===== config.mk =====
export PLATFORM = ihp-sg13g2
export DESIGN_NAME = fsm_seq_detector
export DESIGN_NICKNAME = d
export VERILOG_FILES = /design/src/rtl/fsm_seq_detector.sv
export SDC_FILE = /design/constraint.sdc
export NUM_CORES = 1
export LEC_CHECK = 0
export BUFFER_PORTS_ARGS = -buffer_cell sg13g2_buf_4
export CORE_MARGIN = 22
export CORE_UTILIZATION = 39
export CTS_CLUSTER_SIZE = 4
export DETAILED_ROUTE_END_ITERATION = 6
export PLACE_DENSITY_LB_ADDON = 0.25
export SETUP_SLACK_MARGIN = 0.3
export SLEW_MARGIN = 20
export SYNTH_ARGS = -nofsm -noshare
export SYNTH_HDL_FRONTEND = slang
export SYNTH_SLANG_ARGS = --single-unit

===== constraint.sdc =====
create_clock -name clk -period 1.2 [get_ports clk]
set_input_delay 0.12 -clock clk [delete_from_list [all_inputs] [get_ports clk]]
set_output_delay 0.12 -clock clk [all_outputs]
set_load 0.05 [all_outputs]

===== src/rtl/fsm_seq_detector.sv =====
// ----------------------------------------------------------------------------
// fsm_seq_detector
//
// Serial pattern detector with a runtime-loadable PAT_W-bit pattern. A
// qualified bit stream is shifted into a window, and the window is compared
// against the pattern once PAT_W bits have been collected. Overlapping and
// non-overlapping detection are both supported. A match produces a registered
// one-cycle pulse, increments a counter and sets a sticky flag.
//
// Build option:
//   FSM_SEQ_SAT_EN  defined   -> match_cnt saturates at all-ones
//                   undefined -> match_cnt wraps modulo 2^CNT_W
//
// Ports:
//   clk        in   1      rising-edge clock
//   rst        in   1      asynchronous active-high reset
//   en         in   1      detector enable; 0 forces IDLE
//   load       in   1      capture pat_in into the pattern register
//   pat_in     in   PAT_W  pattern, MSB is the first bit expected
//   mode_ovl   in   1      1 = overlapping, 0 = non-overlapping detection
//   bit_in     in   1      serial data bit
//   bit_vld    in   1      bit_in qualifier
//   clr        in   1      synchronous clear of match_cnt and sticky
//   match      out  1      one-cycle pulse per detected match
//   match_cnt  out  CNT_W  matches since reset or clr
//   sticky     out  1      set on first match, held until clr or rst
//   state      out  2      IDLE=00, ARM=01, RUN=10
// ----------------------------------------------------------------------------
module fsm_seq_detector #(
    parameter int unsigned PAT_W = 8,
    parameter int unsigned CNT_W = 8
) (
    input  logic             clk,
    input  logic             rst,
    input  logic             en,
    input  logic             load,
    input  logic [PAT_W-1:0] pat_in,
    input  logic             mode_ovl,
    input  logic             bit_in,
    input  logic             bit_vld,
    input  logic             clr,
    output logic             match,
    output logic [CNT_W-1:0] match_cnt,
    output logic             sticky,
    output logic [1:0]       state
);

    localparam int unsigned FillW = $clog2(PAT_W + 1);
    localparam logic [FillW-1:0] FillFull = FillW'(PAT_W);

    typedef enum logic [1:0] {
        StIdle = 2'b00,
        StArm  = 2'b01,
        StRun  = 2'b10
    } state_e;

    state_e             r_state;
    logic [PAT_W-1:0]   r_pat;
    logic [PAT_W-1:0]   r_sh;
    logic [FillW-1:0]   r_fill;
    logic               r_match;
    logic [CNT_W-1:0]   r_cnt;
    logic               r_sticky;

    logic [PAT_W-1:0]   w_sh_nxt;
    logic [FillW-1:0]   w_fill_nxt;
    logic               w_full_nxt;
    logic               w_hit;
    logic               w_take_hit;
    logic [CNT_W-1:0]   w_cnt_inc;

    always_comb begin
        w_sh_nxt   = {r_sh[PAT_W-2:0], bit_in};
        w_fill_nxt = (r_fill == FillFull) ? r_fill : r_fill + FillW'(1);
        w_full_nxt = (w_fill_nxt == FillFull);
        // The bit that completes the window is compared on the same edge.
        w_hit      = w_full_nxt && (w_sh_nxt == r_pat);
        // A compare only happens on an accepted bit while armed or running;
        // load drops the bit and en=0 overrides everything.
        w_take_hit = en && !load && bit_vld && w_hit &&
                     ((r_state == StArm) || (r_state == StRun));
`ifdef FSM_SEQ_SAT_EN
        w_cnt_inc  = (r_cnt == {CNT_W{1'b1}}) ? r_cnt : r_cnt + CNT_W'(1);
`else
        w_cnt_inc  = r_cnt + CNT_W'(1);
`endif
    end

    always_ff @(posedge clk or posedge rst) begin
        if (rst) begin
            r_state  <= StIdle;
            r_pat    <= '0;
            r_sh     <= '0;
            r_fill   <= '0;
            r_match  <= 1'b0;
            r_cnt    <= '0;
            r_sticky <= 1'b0;
        end else begin
            r_match <= 1'b0;

            // The pattern register follows load in every state, even when en
            // is dropping in the same cycle.
            if (load) begin
                r_pat <= pat_in;
            end

            // clr beats a coincident match for the counter and sticky flag.
            if (clr) begin
                r_cnt    <= '0;
                r_sticky <= 1'b0;
            end else if (w_take_hit) begin
                r_cnt    <= w_cnt_inc;
                r_sticky <= 1'b1;
            end

            if (!en) begin
                r_state <= StIdle;
                r_sh    <= '0;
                r_fill  <= '0;
            end else begin
                case (r_state)
                    StIdle: begin
                        r_state <= StArm;
                        r_sh    <= '0;
                        r_fill  <= '0;
                    end
                    StArm, StRun: begin
                        if (load) begin
                            r_state <= StArm;
                            r_sh    <= '0;
                            r_fill  <= '0;
                        end else if (bit_vld) begin
                            if (w_hit) begin
                                r_match <= 1'b1;
                                if (mode_ovl) begin
                                    r_state <= StRun;
                                    r_sh    <= w_sh_nxt;
                                    r_fill  <= w_fill_nxt;
                                end else begin
                                    // Non-overlapping: next match needs a fresh window.
                                    r_state <= StArm;
                                    r_sh    <= '0;
                                    r_fill  <= '0;
                                end
                            end else begin
                                r_state <= w_full_nxt ? StRun : StArm;
                                r_sh    <= w_sh_nxt;
                                r_fill  <= w_fill_nxt;
                            end
                        end
                    end
                    default: begin
                        r_state <= StIdle;
                        r_sh    <= '0;
                        r_fill  <= '0;
                    end
                endcase
            end
        end
    end

    assign match     = r_match;
    assign match_cnt = r_cnt;
    assign sticky    = r_sticky;
    assign state     = r_state;

endmodule


===== ihp-sg13g2_excerpts/config.mk =====
# From ihp-sg13g2/config.mk (excerpt)
# A value set with ?= is a default, which the design's own settings replace.
export DONT_USE_CELLS += \
sg13g2_lgcp_1 \
sg13g2_sighold \
sg13g2_slgcp_1 \
sg13g2_dfrbp_2
export IO_PLACER_V ?= Metal2
export IO_PLACER_H ?= Metal3
export MIN_ROUTING_LAYER    ?= Metal2
export MAX_ROUTING_LAYER    ?= Metal5

===== ihp-sg13g2_excerpts/tech.lef =====
# From ihp-sg13g2/lef/sg13g2_tech.lef (excerpt)
LAYER Metal1
  TYPE ROUTING ;
  DIRECTION HORIZONTAL ;
  PITCH 0.42 ;
  WIDTH 0.16 ;
END Metal1
LAYER Metal2
  TYPE ROUTING ;
  DIRECTION VERTICAL ;
  PITCH 0.48 ;
  WIDTH 0.20 ;
END Metal2
LAYER Metal3
  TYPE ROUTING ;
  DIRECTION HORIZONTAL ;
  PITCH 0.42 ;
  WIDTH 0.20 ;
END Metal3
LAYER Metal4
  TYPE ROUTING ;
  DIRECTION VERTICAL ;
  PITCH 0.48 ;
  WIDTH 0.20 ;
END Metal4
LAYER Metal5
  TYPE ROUTING ;
  DIRECTION HORIZONTAL ;
  PITCH 0.42 ;
  WIDTH 0.20 ;
END Metal5
# From ihp-sg13g2/lef/sg13g2_stdcell.lef (excerpt)
SITE CoreSite
  CLASS CORE ;
  SIZE 0.48 BY 3.78 ;
END CoreSite

===== ihp-sg13g2_excerpts/setRC.tcl =====
# From ihp-sg13g2/setRC.tcl (excerpt)
# Resistance in kohm and capacitance in pF, per um of wire. Final timing uses extracted values instead.
set_layer_rc -layer Metal2 -resistance 2.53519E-03 -capacitance 1.69121E-04
set_layer_rc -layer Metal3 -resistance 1.54329E-03 -capacitance 1.82832E-04
set_layer_rc -layer Metal4 -resistance 6.31424E-04 -capacitance 1.66454E-04
set_layer_rc -layer Metal5 -resistance 6.84051E-04 -capacitance 8.57431E-05
set_wire_rc -signal -resistance 2.07259E-03 -capacitance 1.73072E-04
set_wire_rc -clock -resistance 2.48603E-03 -capacitance 1.44812E-04

===== ihp-sg13g2_excerpts/cells.lib =====
/* Excerpt of the cell library that the flow read, with its values unchanged. Cells: for some kinds
   of gate, the type with the most instances after synthesis of run 1. Some cells of the worst setup
   path after layout of run 1 are included. Delay tables are given for some arcs of that path, cut
   to the rows and columns near its slews and loads. Of an arc's conditions, only those that set its
   delay on the path are kept. Further tables are examples, with their first few index points only.
   Everything else is left out. */
/* ihp-sg13g2/lib/sg13g2_stdcell_typ_1p20V_25C.lib */
library (sg13g2_stdcell_typ_1p20V_25C) {
  delay_model : table_lookup;
  capacitive_load_unit (1,pf);
  leakage_power_unit : "1pW";
  time_unit : "1ns";
  voltage_unit : "1V";
  nom_temperature : 25;
  nom_voltage : 1.2;
  operating_conditions (sg13g2_stdcell_typ_1p20V_25C) {
    process : 1;
    temperature : 25;
    voltage : 1.2;
  }
  power_lut_template (POWER_7x7ds1) {
    variable_1 : input_transition_time;
    variable_2 : total_output_net_capacitance;
  }
  lu_table_template (TIMING_DELAY_7x7ds1) {
    variable_1 : input_net_transition;
    variable_2 : total_output_net_capacitance;
  }
  power_lut_template (passive_POWER_7x1ds1) {
    variable_1 : input_transition_time;
  }
  cell (sg13g2_a21oi_1) {
    area : 9.072;
    cell_leakage_power : 114.477;
    pin (Y) {
      direction : "output";
      function : "!((A1*A2)+B1)";
      max_capacitance : 0.3;
    }
    pin (A1) {
      direction : "input";
      capacitance : 0.00301392;
    }
    pin (A2) {
      direction : "input";
      capacitance : 0.00304949;
    }
    pin (B1) {
      direction : "input";
      capacitance : 0.00287829;
    }
  }
  cell (sg13g2_a22oi_1) {
    area : 10.8486;
    pin (Y) {
      direction : "output";
      function : "!((A1*A2)+(B1*B2))";
      max_capacitance : 0.3;
      timing () {
        related_pin : "B1";
        timing_sense : negative_unate;
        timing_type : combinational;
        when : "(A1 * !A2)";
        cell_fall (TIMING_DELAY_7x7ds1) {
          index_1 ("0.0186, 0.0966");
          index_2 ("0.001, 0.0234");
          values ( \
            "0.0392895, 0.132523", \
            "0.0650739, 0.169775" \
          );
        }
      }
    }
    pin (A1) {
      direction : "input";
      capacitance : 0.00310361;
    }
    pin (A2) {
      direction : "input";
      capacitance : 0.00309569;
    }
    pin (B1) {
      direction : "input";
      capacitance : 0.00303787;
    }
    pin (B2) {
      direction : "input";
      capacitance : 0.00301539;
    }
  }
  cell (sg13g2_and3_1) {
    area : 12.7008;
    pin (X) {
      direction : "output";
      function : "(A*B*C)";
      max_capacitance : 0.3;
      timing () {
        related_pin : "B";
        timing_sense : positive_unate;
        timing_type : combinational;
        cell_rise (TIMING_DELAY_7x7ds1) {
          index_1 ("0.0186, 0.0966, 0.174");
          index_2 ("0.001, 0.0234");
          values ( \
            "0.0991048, 0.174572", \
            "0.129781, 0.205969", \
            "0.152556, 0.230409" \
          );
        }
      }
    }
    pin (A) {
      direction : "input";
      capacitance : 0.00253572;
    }
    pin (B) {
      direction : "input";
      capacitance : 0.00251441;
    }
    pin (C) {
      direction : "input";
      capacitance : 0.00252248;
    }
  }
  cell (sg13g2_buf_8) {
    area : 23.5872;
    pin (X) {
      direction : "output";
      function : "A";
      max_capacitance : 2.4;
      timing () {
        related_pin : "A";
        timing_sense : positive_unate;
        timing_type : combinational;
        cell_fall (TIMING_DELAY_7x7ds1) {
          index_1 ("0.0186, 0.0966");
          index_2 ("0.001, 0.1872");
          values ( \
            "0.0630408, 0.128584", \
            "0.100198, 0.166951" \
          );
        }
      }
    }
    pin (A) {
      direction : "input";
      capacitance : 0.00856578;
    }
  }
  cell (sg13g2_dfrbpq_1) {
    area : 48.9888;
    cell_leakage_power : 510.516;
    pin (Q) {
      direction : "output";
      function : "IQ";
      max_capacitance : 0.3;
    }
    pin (CLK) {
      direction : "input";
      capacitance : 0.00276968;
      internal_power () {
        rise_power (passive_POWER_7x1ds1) {
          index_1 ("0.0186, 0.0966");
          values ( \
            "0.0110468, 0.0106605" \
          );
        }
      }
    }
    pin (D) {
      direction : "input";
      capacitance : 0.00141962;
    }
    pin (RESET_B) {
      direction : "input";
      capacitance : 0.00508666;
    }
    ff (IQ,IQN) {
      clear : "RESET_B'";
      clocked_on : "CLK";
      next_state : "D";
    }
  }
  cell (sg13g2_mux2_1) {
    area : 18.144;
    cell_leakage_power : 246.339;
    pin (X) {
      direction : "output";
      function : "(!S*A0)+(S*A1)";
      max_capacitance : 0.3;
      internal_power () {
        related_pin : "S";
        rise_power (POWER_7x7ds1) {
          index_1 ("0.0186, 0.0966, 0.174");
          index_2 ("0.001, 0.0234");
          values ( \
            "0.00907677, 0.00945737", \
            "0.00898543, 0.00934673", \
            "0.00895423, 0.00924473" \
          );
        }
      }
    }
    pin (A0) {
      direction : "input";
      capacitance : 0.00278055;
    }
    pin (A1) {
      direction : "input";
      capacitance : 0.00288461;
    }
    pin (S) {
      direction : "input";
      capacitance : 0.00505031;
    }
  }
  cell (sg13g2_nand2_1) {
    area : 7.2576;
    cell_leakage_power : 81.2456;
    pin (Y) {
      direction : "output";
      function : "!(A*B)";
      max_capacitance : 0.3;
    }
    pin (A) {
      direction : "input";
      capacitance : 0.00288593;
    }
    pin (B) {
      direction : "input";
      capacitance : 0.00297812;
    }
  }
  cell (sg13g2_nor2_1) {
    area : 7.2576;
    cell_leakage_power : 82.9235;
    pin (Y) {
      direction : "output";
      function : "!(A+B)";
      max_capacitance : 0.3;
    }
    pin (A) {
      direction : "input";
      capacitance : 0.00304068;
    }
    pin (B) {
      direction : "input";
      capacitance : 0.00291906;
    }
  }
  cell (sg13g2_nor4_2) {
    area : 21.7728;
    pin (Y) {
      direction : "output";
      function : "!(A+B+C+D)";
      max_capacitance : 0.6;
      timing () {
        related_pin : "D";
        timing_sense : negative_unate;
        timing_type : combinational;
        cell_rise (TIMING_DELAY_7x7ds1) {
          index_1 ("0.0186, 0.0966");
          index_2 ("0.001, 0.0468");
          values ( \
            "0.0622659, 0.339914", \
            "0.0865372, 0.365531" \
          );
        }
      }
    }
    pin (A) {
      direction : "input";
      capacitance : 0.00575888;
    }
    pin (B) {
      direction : "input";
      capacitance : 0.00571716;
    }
    pin (C) {
      direction : "input";
      capacitance : 0.00567206;
    }
    pin (D) {
      direction : "input";
      capacitance : 0.00553397;
    }
  }
  cell (sg13g2_or4_1) {
    area : 14.5152;
    pin (X) {
      direction : "output";
      function : "(A+B+C+D)";
      max_capacitance : 0.3;
      timing () {
        related_pin : "B";
        timing_sense : positive_unate;
        timing_type : combinational;
        cell_fall (TIMING_DELAY_7x7ds1) {
          index_1 ("0.0966, 0.174");
          index_2 ("0.001, 0.0234, 0.039");
          values ( \
            "0.207851, 0.294941, 0.336359", \
            "0.227657, 0.315357, 0.35701" \
          );
        }
      }
    }
    pin (A) {
      direction : "input";
      capacitance : 0.00258785;
    }
    pin (B) {
      direction : "input";
      capacitance : 0.00249715;
    }
    pin (C) {
      direction : "input";
      capacitance : 0.00246439;
    }
    pin (D) {
      direction : "input";
      capacitance : 0.00238229;
    }
  }
}

# Use of the excerpt's cells after synthesis of run 1

Cells by type:

| cell type        | count | area (um^2) |
|---|---|---|
| dfrbpq_1         | 31    | 1518.7 |
| nor2_1           | 16    | 116.1 |
| mux2_1           | 15    | 272.2 |
| a21oi_1          | 15    | 136.1 |
| nand2_1          | 12    | 87.1 |
| nor4_2           | 3     | 65.3 |
| or4_1            | 2     | 29.0 |
| and3_1           | 2     | 25.4 |
| a22oi_1          | 1     | 10.8 |
| other types (14) | 61    | 591.5 |
| all cells        | 158   | 2852.2 |

# Worst setup path after layout of run 1, arc by arc

Extracted parasitics: loads include the wires, and delays are computed at the effective capacitance, not at the whole load.

Path kind: register to register
Launch clock arrival: 0.2185 ns

Arcs:

| cell type | pins     | edges        | wire delay to the input (ns) | input slew (ns) | fanout | load capacitance (pF) | cell delay (ns) | output arrival (ns) |
|---|---|---|---|---|---|---|---|---|
| dfrbpq_1  | CLK -> Q | rise -> rise | 0.0000                       | 0.0387          | 4      | 0.0156                | 0.2086          | 0.4271 |
| and3_1    | B -> X   | rise -> rise | 0.0002                       | 0.0718          | 2      | 0.0073                | 0.1414          | 0.5687 |
| a22oi_1   | B1 -> Y  | rise -> fall | 0.0000                       | 0.0476          | 3      | 0.0163                | 0.1155          | 0.6842 |
| or4_1     | B -> X   | fall -> fall | 0.0002                       | 0.1208          | 1      | 0.0100                | 0.2489          | 0.9334 |
| buf_8     | A -> X   | fall -> fall | 0.0001                       | 0.0628          | 6      | 0.0429                | 0.0986          | 1.0321 |
| nor4_2    | D -> Y   | fall -> rise | 0.0010                       | 0.0318          | 1      | 0.0083                | 0.1107          | 1.1438 |
| mux2_1    | S -> X   | rise -> fall | 0.0001                       | 0.1394          | 1      | 0.0033                | 0.1905          | 1.3344 |

Arrival time: 1.3344 ns
Data required time: 1.3051 ns
Setup slack: -0.0293 ns

==> impl_results.md, run 1 <==
- Worst r2r src: r_fill[1]
- Tapcells: 0
- Starting density of the core: 40.1%
- Sequential power share: 67.0%
- CP startpoint kind: flop
- Ports: 28
- WS Path Type: reg -> reg
- Share of cells above drive strength 1: 31.4%
- Netlist Area Pre-Place: 0.00285 mm²
- Post-Route WL: 5.75 mm
- CTS tree: built
- Vias: 1393
- Final setup fails: 5
- Max_slew headroom: 90.8%
- Die height: 130 µm
- Metal4 WL: 78 µm
- Root buffer cell: buf_4
- Post-route setup TNS: -0.0705 ns
- Failing checks: negative setup slack
- Min-delay worst type: in -> reg
- Horiz. Die Dim: 130 µm
- Peak VDD IR: 0.00749 V
- Area Growth Syn to Fin: 37.6%
- Non-Filler Instances: 245
- Int Pwr: 0.00182 W
- Syn Nets: 174
- Top post-synthesis cells by area: dfrbpq_1 (53%), mux2_1 (9.5%), a21oi_1 (4.8%)
- Worst reg2reg path endpoint: match_cnt[7]
- Switching Fraction: 15.5%
- NetSw: 0.000333 W
- DP Cell Count: 214
- Worst r2r path cells: 6
- Nets@finish: 259
- GP Congestion: 0.498
- Cells after synthesis: 158
- Distinct cells, synth: 23
- Max-Cap Viols: 0
- Fillers: 390
- Cell Rows: 22
- Sequential fraction of the synthesis area: 53.2%
- Pwr dens: 548 mW/mm²
- Avg Inst Size Synth: 18.1 µm²
- Max Clk Rate: 0.813 GHz
- Min Tclk post-route: 1.23 ns
- Design Area, Final: 0.00392 mm²
- DP Area: 0.00351 mm²
- Setup WS post-layout: -0.0293 ns
- Critical Path RT: 1.31 ns
- Synthesis Warnings: 1
- DR WL Metal3: 2.60 mm
- Arr. time, crit path: 1.33 ns
- CTS Sinks: 31
- Antenna cell count: 0
- Top-area cell type share of the netlist area: 53.2%
- Crit end category: flop
- Core Region: 0.00711 mm²
- Final Util: 55.2%
- Initial DRC count: 65
- Seq cells post-synth: 31
- Average routed wire per standard cell: 23.5 µm
- RSZ-0062 raised after global routing: yes
- IO buf count: 27
- Hold_buf cts: 0
- Status: finished, violations left
- # DRC: 0
- Initial antenna violation count: 0
- CP Launch Point: r_fill[1]
- Hpwl dp: 4.23 mm
- Final ANT Viol Nets: 0
- Tcrit/Tclk final: 102%
- Setup WS pre-CTS: -0.0631 ns
- Bufs on Longest Clock Path: 2
- Worst Tran Pin Value: 0.230 ns
- First-pass GRT wire length: 9.09 mm
- DRT Metal2 WL: 3.07 mm
- Vias per inst: 5.69
- GRT Util Overall: 5.08%
- Leading area contributor after synthesis: dfrbpq_1
- Power share of the combinational group: 7.2%
- Global route total overflow: 0
- Leakage: 223 nW
- Max-fanout violation count: 0
- CP Max Fanout: 6
- DIE AREA: 0.0168 mm²
- First-pass DRT Iterations: 4
- Final Max Slew Viols: 0
- Clock share of power: 25.8%
- Worst Skew: 0.00559 ns
- Number of global-route vias before repair: 1491
- Final hold violations: 0
- Setup crit end: match_cnt[7]
- Largest net degree at the start of global routing: 9
- Worst-Skew Late Latency: 0.22 ns
- H-tree levels: 3
- Reg2Reg Setup Slack: -0.03 ns
- Worst-path clk slew: 0.04 ns
- CTS Buf Count: 9
through the flow:
stage,hold slack [ns],power (W)
global route,0.0324,0.00221
global placement,0.263,0.00158
CTS,0.0355,0.00215
finish,0.0433,0.00215
detailed placement,0.267,0.00159
floorplan,0.209,0.00152
cell families (layout without fill, tap and decap cells):
kind of cell,after synthesis,in the layout,synth area share [%]
DFF,31,31,53.2
muxes,15,15,9.54
buffers and inverters,18,105,4.20
AOI/OAI and AO/OA,19,19,6.11
xor gates and xnor gates,11,11,5.60
and+or+nand+nor,64,64,21.3
power by group through the flow:
stage / registers (W) / clock network, W / logic, W
2_1_floorplan: 0.00145 / 0 / 0.0000685
4_1_cts: 0.00144 / 0.000560 / 0.000154
3_5_place_dp: 0.00145 / 0 / 0.000135
6_report: 0.00144 / 0.000554 / 0.000156
5_1_grt: 0.00144 / 0.000602 / 0.000170
3_3_place_gp: 0.00145 / 0 / 0.000131
cell usage after synthesis, drive strengths merged:
library cell,instances
nand3b,1
nor2,16
mux2,15
xnor2,9
nand2,12
dfrbpq,31
nor3,5
a22oi,1
xor2,2
o21ai,3
nand3,11
inv,10
a21oi,15
nand4,2
or3,1
and3,2
nand2b,1
or4,2
and4,2
nor2b,6
buf,8
nor4,3
routing by layer:
metal	share of wire, %	up-vias	track usage [%]
Metal1	-	737	-
Metal2	53	635	13.0
Metal3	45	21	7.92
Metal4	1.4	0	0
Metal5	0	-	0
sequential cells by signal, summed over array words and instances, names as in the netlist:
name / count
match: 1
sticky: 1
r_pat: 8
r_sh: 7
state: 2
match_cnt: 8
r_fill: 4
area by class of cell:
| cell class | instances | area (µm²) | area share, % |
|---|---|---|---|
| inverters | 10 | 54.4 | 1.39 |
| repair buffers | 82 | 889 | 22.7 |
| flip-flops and latches | 31 | 1540 | 39.3 |
| multi-input cells | 109 | 1280 | 32.6 |
| clock inverters | 1 | 5.44 | 0.139 |
| clock buffers | 12 | 152 | 3.88 |
critical path: stages (launching register included):
cell and delay [ns]:
dfrbpq_1 0.21, and3_1 0.14, a22oi_1 0.12, or4_1 0.25, buf_8 0.10, nor4_2 0.11, mux2_1 0.19
repair_timing:
action / CTS / global route
pin swaps: 14 / 9
resized for setup: 22 / 4
endpoints found under the setup margin: 23 / 23
setup buffers: 14 / 4
cell usage in the layout (no fill, tap or decap), types with 4 or more instances in the layout:
master and n:
a21oi_1 11, nor2b_1 6, buf_2 7, mux2_1 15
nand2_1 11, buf_4 38, dfrbpq_2 14, a21oi_2 4
dfrbpq_1 17, xnor2_1 9, buf_1 46, nand3_1 11
nor3_2 4, nor2_1 13, inv_1 11
worst min-delay path by stage:
stage	end	startpoint	depth (start not counted)	slack, ns
floorplan	state[0]	en	2	0.21
global placement	match_cnt[0]	clr	2	0.26
detailed placement	match_cnt[0]	clr	2	0.27
CTS	match_cnt[0]	clr	2	0.04
global route	match_cnt[0]	clr	2	0.03
finish	match_cnt[0]	clr	2	0.04
Power figures use the tool's default switching activity.
==> run 2, diff against run 1 <==
--- a/config.mk
+++ b/config.mk
@@ -6,7 +6,7 @@
 export NUM_CORES = 1
 export LEC_CHECK = 0
 export BUFFER_PORTS_ARGS = -buffer_cell sg13g2_buf_4
-export CORE_MARGIN = 22
+export CORE_ASPECT_RATIO = 0.75
 export CORE_UTILIZATION = 39
 export CTS_CLUSTER_SIZE = 4
 export DETAILED_ROUTE_END_ITERATION = 6
==> constraint.sdc (replaced) <==
create_clock -name clk -period 1.2 [get_ports clk]
set_input_delay 0.06 -clock clk [delete_from_list [all_inputs] [get_ports clk]]
set_output_delay 0.06 -clock clk [all_outputs]
set_load 0.05 [all_outputs]
==> run 2 against run 1 <==
Net effect: the run still ends with negative setup slack unresolved; via count fell by 2.7%; setup slack got worse by 0.036 ns; sequential power barely moved; design area fell by 2.3%; total power rose by 0.51%; clock skew barely moved; sequential share of layout area rose by 0.74 points; largest cell class unchanged; clock-buffer cell count rose by 2; global-route usage rose by 0.66 points; critical path depth did not move; clock power rose by 4.9%.
==> impl_results.md, run 2 (synthesis gave the netlist of run 1 again) <==
- Vias per inst: 5.65
- CTS Buf Count: 9
- WS Path Type: reg -> reg
- # DRC: 0
- GP Congestion: 0.502
- Failing checks: negative setup slack
- Root buffer cell: buf_4
- Area Growth Syn to Fin: 34.4%
- Arr. time, crit path: 1.37 ns
- CTS Sinks: 31
- Post-route setup TNS: -0.360 ns
- Core Region: 0.00707 mm²
- Share of cells above drive strength 1: 27.5%
- Setup WS post-layout: -0.0649 ns
- Die height: 109 µm
- First-pass DRT Iterations: 4
- Antenna cell count: 0
- Critical Path RT: 1.30 ns
- Starting density of the core: 40.4%
- Worst r2r src: r_pat[1]
- Reg2Reg Setup Slack: -0.06 ns
- H-tree levels: 3
- Crit path max-delay family: simple AND/OR/NAND/NOR gates
- Final ANT Viol Nets: 0
- Crit end category: flop
- First-pass GRT wire length: 9.18 mm
- Max Clk Rate: 0.791 GHz
- Post-Route WL: 5.62 mm
- CTS tree: built
- Leakage: 222 nW
- Horiz. Die Dim: 134 µm
- CP max-delay cell: and4_1
- Worst Tran Pin Value: 0.227 ns
- Commonest non-fill, non-tap cell in the layout: buf_1
- DIE AREA: 0.0146 mm²
- Worst Skew: 0.00538 ns
- Final setup fails: 16
- Worst-path clk slew: 0.04 ns
- Most frequent cells in the layout: buf_1 (43), buf_4 (36), dfrbpq_1 (21)
- Hold Startpoint: pat_in[6]
- CP startpoint kind: flop
- Nets@finish: 252
- Max stage delay on crit path: 0.21 ns
- GRT Util Overall: 5.74%
- Max-Cap Viols: 0
- Min-delay worst type: in -> reg
- Max-fanout violation count: 0
- Number of global-route vias before repair: 1538
- Min Tclk post-route: 1.26 ns
- Ports: 28
- Peak VDD IR: 0.00927 V
- CP Launch Point: r_pat[1]
- Hpwl dp: 4.19 mm
- Initial antenna violation count: 0
- Tcrit/Tclk final: 105%
- Final hold violations: 0
- Global route total overflow: 0
- Crit path buffers/inverters: 1
- Largest net degree at the start of global routing: 9
- Final Max Slew Viols: 0
- Average routed wire per standard cell: 23.4 µm
- Tapcells: 0
- Initial DRC count: 31
- Vias: 1355
- Design Power: 0.00216 W
- Pwr dens: 564 mW/mm²
- Status: finished, violations left
- IO buf count: 27
- CP Max Fanout: 4
- RSZ-0062 raised after global routing: yes
- Worst-Skew Late Latency: 0.22 ns
- Max_slew headroom: 90.9%
- Bufs on Longest Clock Path: 2
- CP Cell Sequence: xnor2_1 > nand4_1 > buf_2 > nor4_2 > and4_1 > mux2_1
- Cell Rows: 19
[run 2: changes by cell type in the layout (fill, tap and decap cells not counted)]
cell | before | now
buf_1 | 46 | 43
buf_16 | 1 | 0
buf_2 | 7 | 6
buf_4 | 38 | 36
dfrbpq_1 | 17 | 21
dfrbpq_2 | 14 | 10
dlygate4sd3_1 | 0 | 2
nor2_1 | 13 | 16
nor2_2 | 3 | 0
[run 2: routing by layer]
| metal | wire [µm] | GRT usage [%] | up-vias |
|---|---|---|---|
| Metal4 | 52 | 0.158 | 0 |
| Metal1 | - | - | 723 |
| Metal5 | 0 | 0 | - |
| Metal2 | 2870 | 13.2 | 623 |
| Metal3 | 2690 | 9.93 | 9 |
[run 2: timing repair]
action / CTS / global route
setup buffers: 6 / 2
hold buffers: 2 / 0
pin swaps: 9 / 11
gates resized for setup: 10 / 5
hold endpoints to repair: 2 / 0
setup endpoints to repair: 20 / 20
[run 2: metrics by stage]
step	cells	util [%]	setup WS, ns	instance area (µm²)	hold WS [ns]
finish	240	54.2	-0.0649	3830	0.0266
global route	240	54.2	-0.173	3830	-0.000349
CTS	238	53.8	-0.0589	3800	0.0165
detailed placement	215	49.6	-0.101	3510	0.198
global placement	215	49.6	-0.0327	3510	0.198
floorplan	158	-	0.0272	2920	0.149
[run 2: cell type report]
class,instances,area (µm²)
timing repair buffer,75,802
clock inverter,1,5.44
multi-input combinational,109,1270
inverter,10,54.4
clock buffer,14,167
fill,402,3230
sequential,31,1540
[run 2: power breakdown]
group	switching [W]	internal (W)	total, W
Sequential	0.0000121	0.00143	0.00144
Combinational	0.0000678	0.0000743	0.000142
Clock	0.000258	0.000323	0.000581
Total	0.000338	0.00182	0.00216
[run 2: worst paths after layout]
check                                     to  cells after the start
worst max-delay path            match_cnt[5]                      6
worst min-delay path                r_pat[6]                      2
worst max register to register  match_cnt[5]                      6
worst min register to register      r_pat[6]                      1
max in group asynchronous           r_pat[2]                      3
min in group asynchronous           state[1]                      2
==> run 3, diff against run 2 <==
--- a/config.mk
+++ b/config.mk
@@ -6,10 +6,10 @@
 export NUM_CORES = 1
 export LEC_CHECK = 0
 export BUFFER_PORTS_ARGS = -buffer_cell sg13g2_buf_4
-export CORE_ASPECT_RATIO = 0.75
 export CORE_UTILIZATION = 39
 export CTS_CLUSTER_SIZE = 4
 export DETAILED_ROUTE_END_ITERATION = 6
+export HOLD_SLACK_MARGIN = 0.12
 export PLACE_DENSITY_LB_ADDON = 0.25
 export SETUP_SLACK_MARGIN = 0.3
 export SLEW_MARGIN = 20
==> run 3 against run 2 <==
Net effect: the run still ends with negative setup slack unresolved; setup slack gained 0.034 ns; wire length is 4.6% lower; sequential share of layout area decreased by 2.5 points; clock power rose by 0.7%; global-route usage shrank 0.27 points; sequential power hardly changed; total power rose by 1.5%; largest cell class unchanged.
==> impl_results.md, run 3 (synthesis gave the netlist of run 1 again) <==
- Status: finished, violations left
- Failing checks: negative setup slack
- Tcrit/Tclk final: 103%
- WS Path Type: reg -> reg
- CTS tree: built
- Antenna cell count: 0
- Final hold violations: 0
- Worst Skew: 0.00791 ns
- Worst-Skew Late Latency: 0.22 ns
- Non-Filler Instances: 253
- Max-fanout violation count: 0
- Final setup fails: 2
- Initial DRC count: 66
- CTS Buf Count: 9
- RSZ-0062 raised after global routing: yes
- Hold WS: 0.138 ns
- Vias per inst: 5.44
- GP Congestion: 0.496
- Max stage delay on crit path: 0.19 ns
- H-tree levels: 3
- Arr. time, crit path: 1.33 ns
- Final ANT Viol Nets: 0
- Commonest non-fill, non-tap cell in the layout: buf_1
- Largest net degree at the start of global routing: 9
- Starting density of the core: 40.4%
- Min-delay worst type: in -> async
- Area Growth Syn to Fin: 43.3%
- Crit end category: flop
- Final Max Slew Viols: 0
- GRT Util Overall: 5.47%
- Horiz. Die Dim: 121 µm
- Vias: 1376
- Max_slew headroom: 90.2%
- Worst r2r path cells: 7
- Cell Rows: 22
- Tapcells: 0
- Critical Path RT: 1.30 ns
- CTS Sinks: 31
- Min Tclk post-route: 1.23 ns
- Reg2Reg Setup Slack: -0.03 ns
- Die height: 121 µm
- Core Region: 0.00707 mm²
- Root buffer cell: buf_4
- Initial antenna violation count: 0
- DIE AREA: 0.0145 mm²
- Global route total overflow: 0
- Pwr dens: 537 mW/mm²
- Bufs on Longest Clock Path: 2
- Ports: 28
- Final Util: 57.8%
- Setup WS post-layout: -0.0305 ns
- Fillers: 385
- Worst-path clk slew: 0.04 ns
- First-pass GRT wire length: 8.62 mm
- IO buf count: 27
- Most frequent cells in the layout: buf_1 (43), buf_4 (36), dfrbpq_1 (21)
- Nets@finish: 264
- Share of cells above drive strength 1: 27.7%
- CP Cell Sequence: xnor2_1 > nand4_1 > buf_1 > or4_1 > buf_8 > nor4_2 > mux2_1
- CP max-delay cell: dfrbpq_2
- Max Clk Rate: 0.813 GHz
- First-pass DRT Iterations: 4
- Leakage: 213 nW
- Post-Route WL: 5.36 mm
- CP Max Fanout: 6
- Peak VDD IR: 0.00407 V
- Worst Tran Pin Value: 0.246 ns
- DP Cell Count: 215
- Average routed wire per standard cell: 21.2 µm
- CP startpoint kind: flop
- Design Power: 0.00219 W
- Hpwl dp: 3.91 mm
- Max-Cap Viols: 0
- Number of global-route vias before repair: 1429
- # DRC: 0
[run 3: report_power, final]
part	switching [W]	internal, W
Clock	0.000253	0.000332
Combinational	0.0000701	0.000101
Sequential	0.0000123	0.00143
Total	0.000335	0.00186
[run 3: worst paths after layout]
check,from,end
setup reg to reg,r_sh[3],match_cnt[4]
setup / recovery,r_sh[3],match_cnt[4]
hold reg to reg,sticky,sticky
max in group asynchronous,rst,match_cnt[4]
hold / removal,rst,r_sh[3]
min in group clk,load,state[0]
[run 3: what timing repair did]
item / CTS / global route
hold endpoints to repair: 13 / 0
gates resized for setup: 11 / 12
endpoints found under the setup margin: 21 / 21
hold buffers: 13 / 0
pin swaps: 12 / 13
setup buffers: 8 / 1
[run 3: metrics by stage]
step | setup slack, ns | area [µm²] | setup TNS, ns
detailed placement | -0.0429 | 3510 | -0.0737
global placement | 0.00172 | 3510 | 0
finish | -0.0305 | 4090 | -0.0554
CTS | -0.0200 | 4020 | -0.0792
floorplan | 0.0272 | 2920 | 0
global route | -0.101 | 4090 | -0.730
[run 3: final cells by class]
type | instances | area, µm² | area share [%]
clock inverter | 1 | 5.44 | 0.133
inverter | 10 | 54.4 | 1.33
multi-input combinational | 109 | 1280 | 31.3
timing repair buffer | 87 | 1040 | 25.4
sequential | 31 | 1540 | 37.6
clock buffer | 15 | 174 | 4.26
[run 3: critical path: cells and delay by family (launching register included)]
kind          cells  cell delay, ns
mux               1            0.19
flops             1            0.19
buf+inv           2            0.20
simple gates      3            0.43
xor+xnor          1            0.09
[run 3: layer usage]
metal	vias to the layer above	GRT usage (%)	wire length, µm
Metal4	0	0.297	125
Metal3	30	7.92	2170
Metal1	749	-	-
Metal2	597	14.5	3070
Metal5	-	0	0
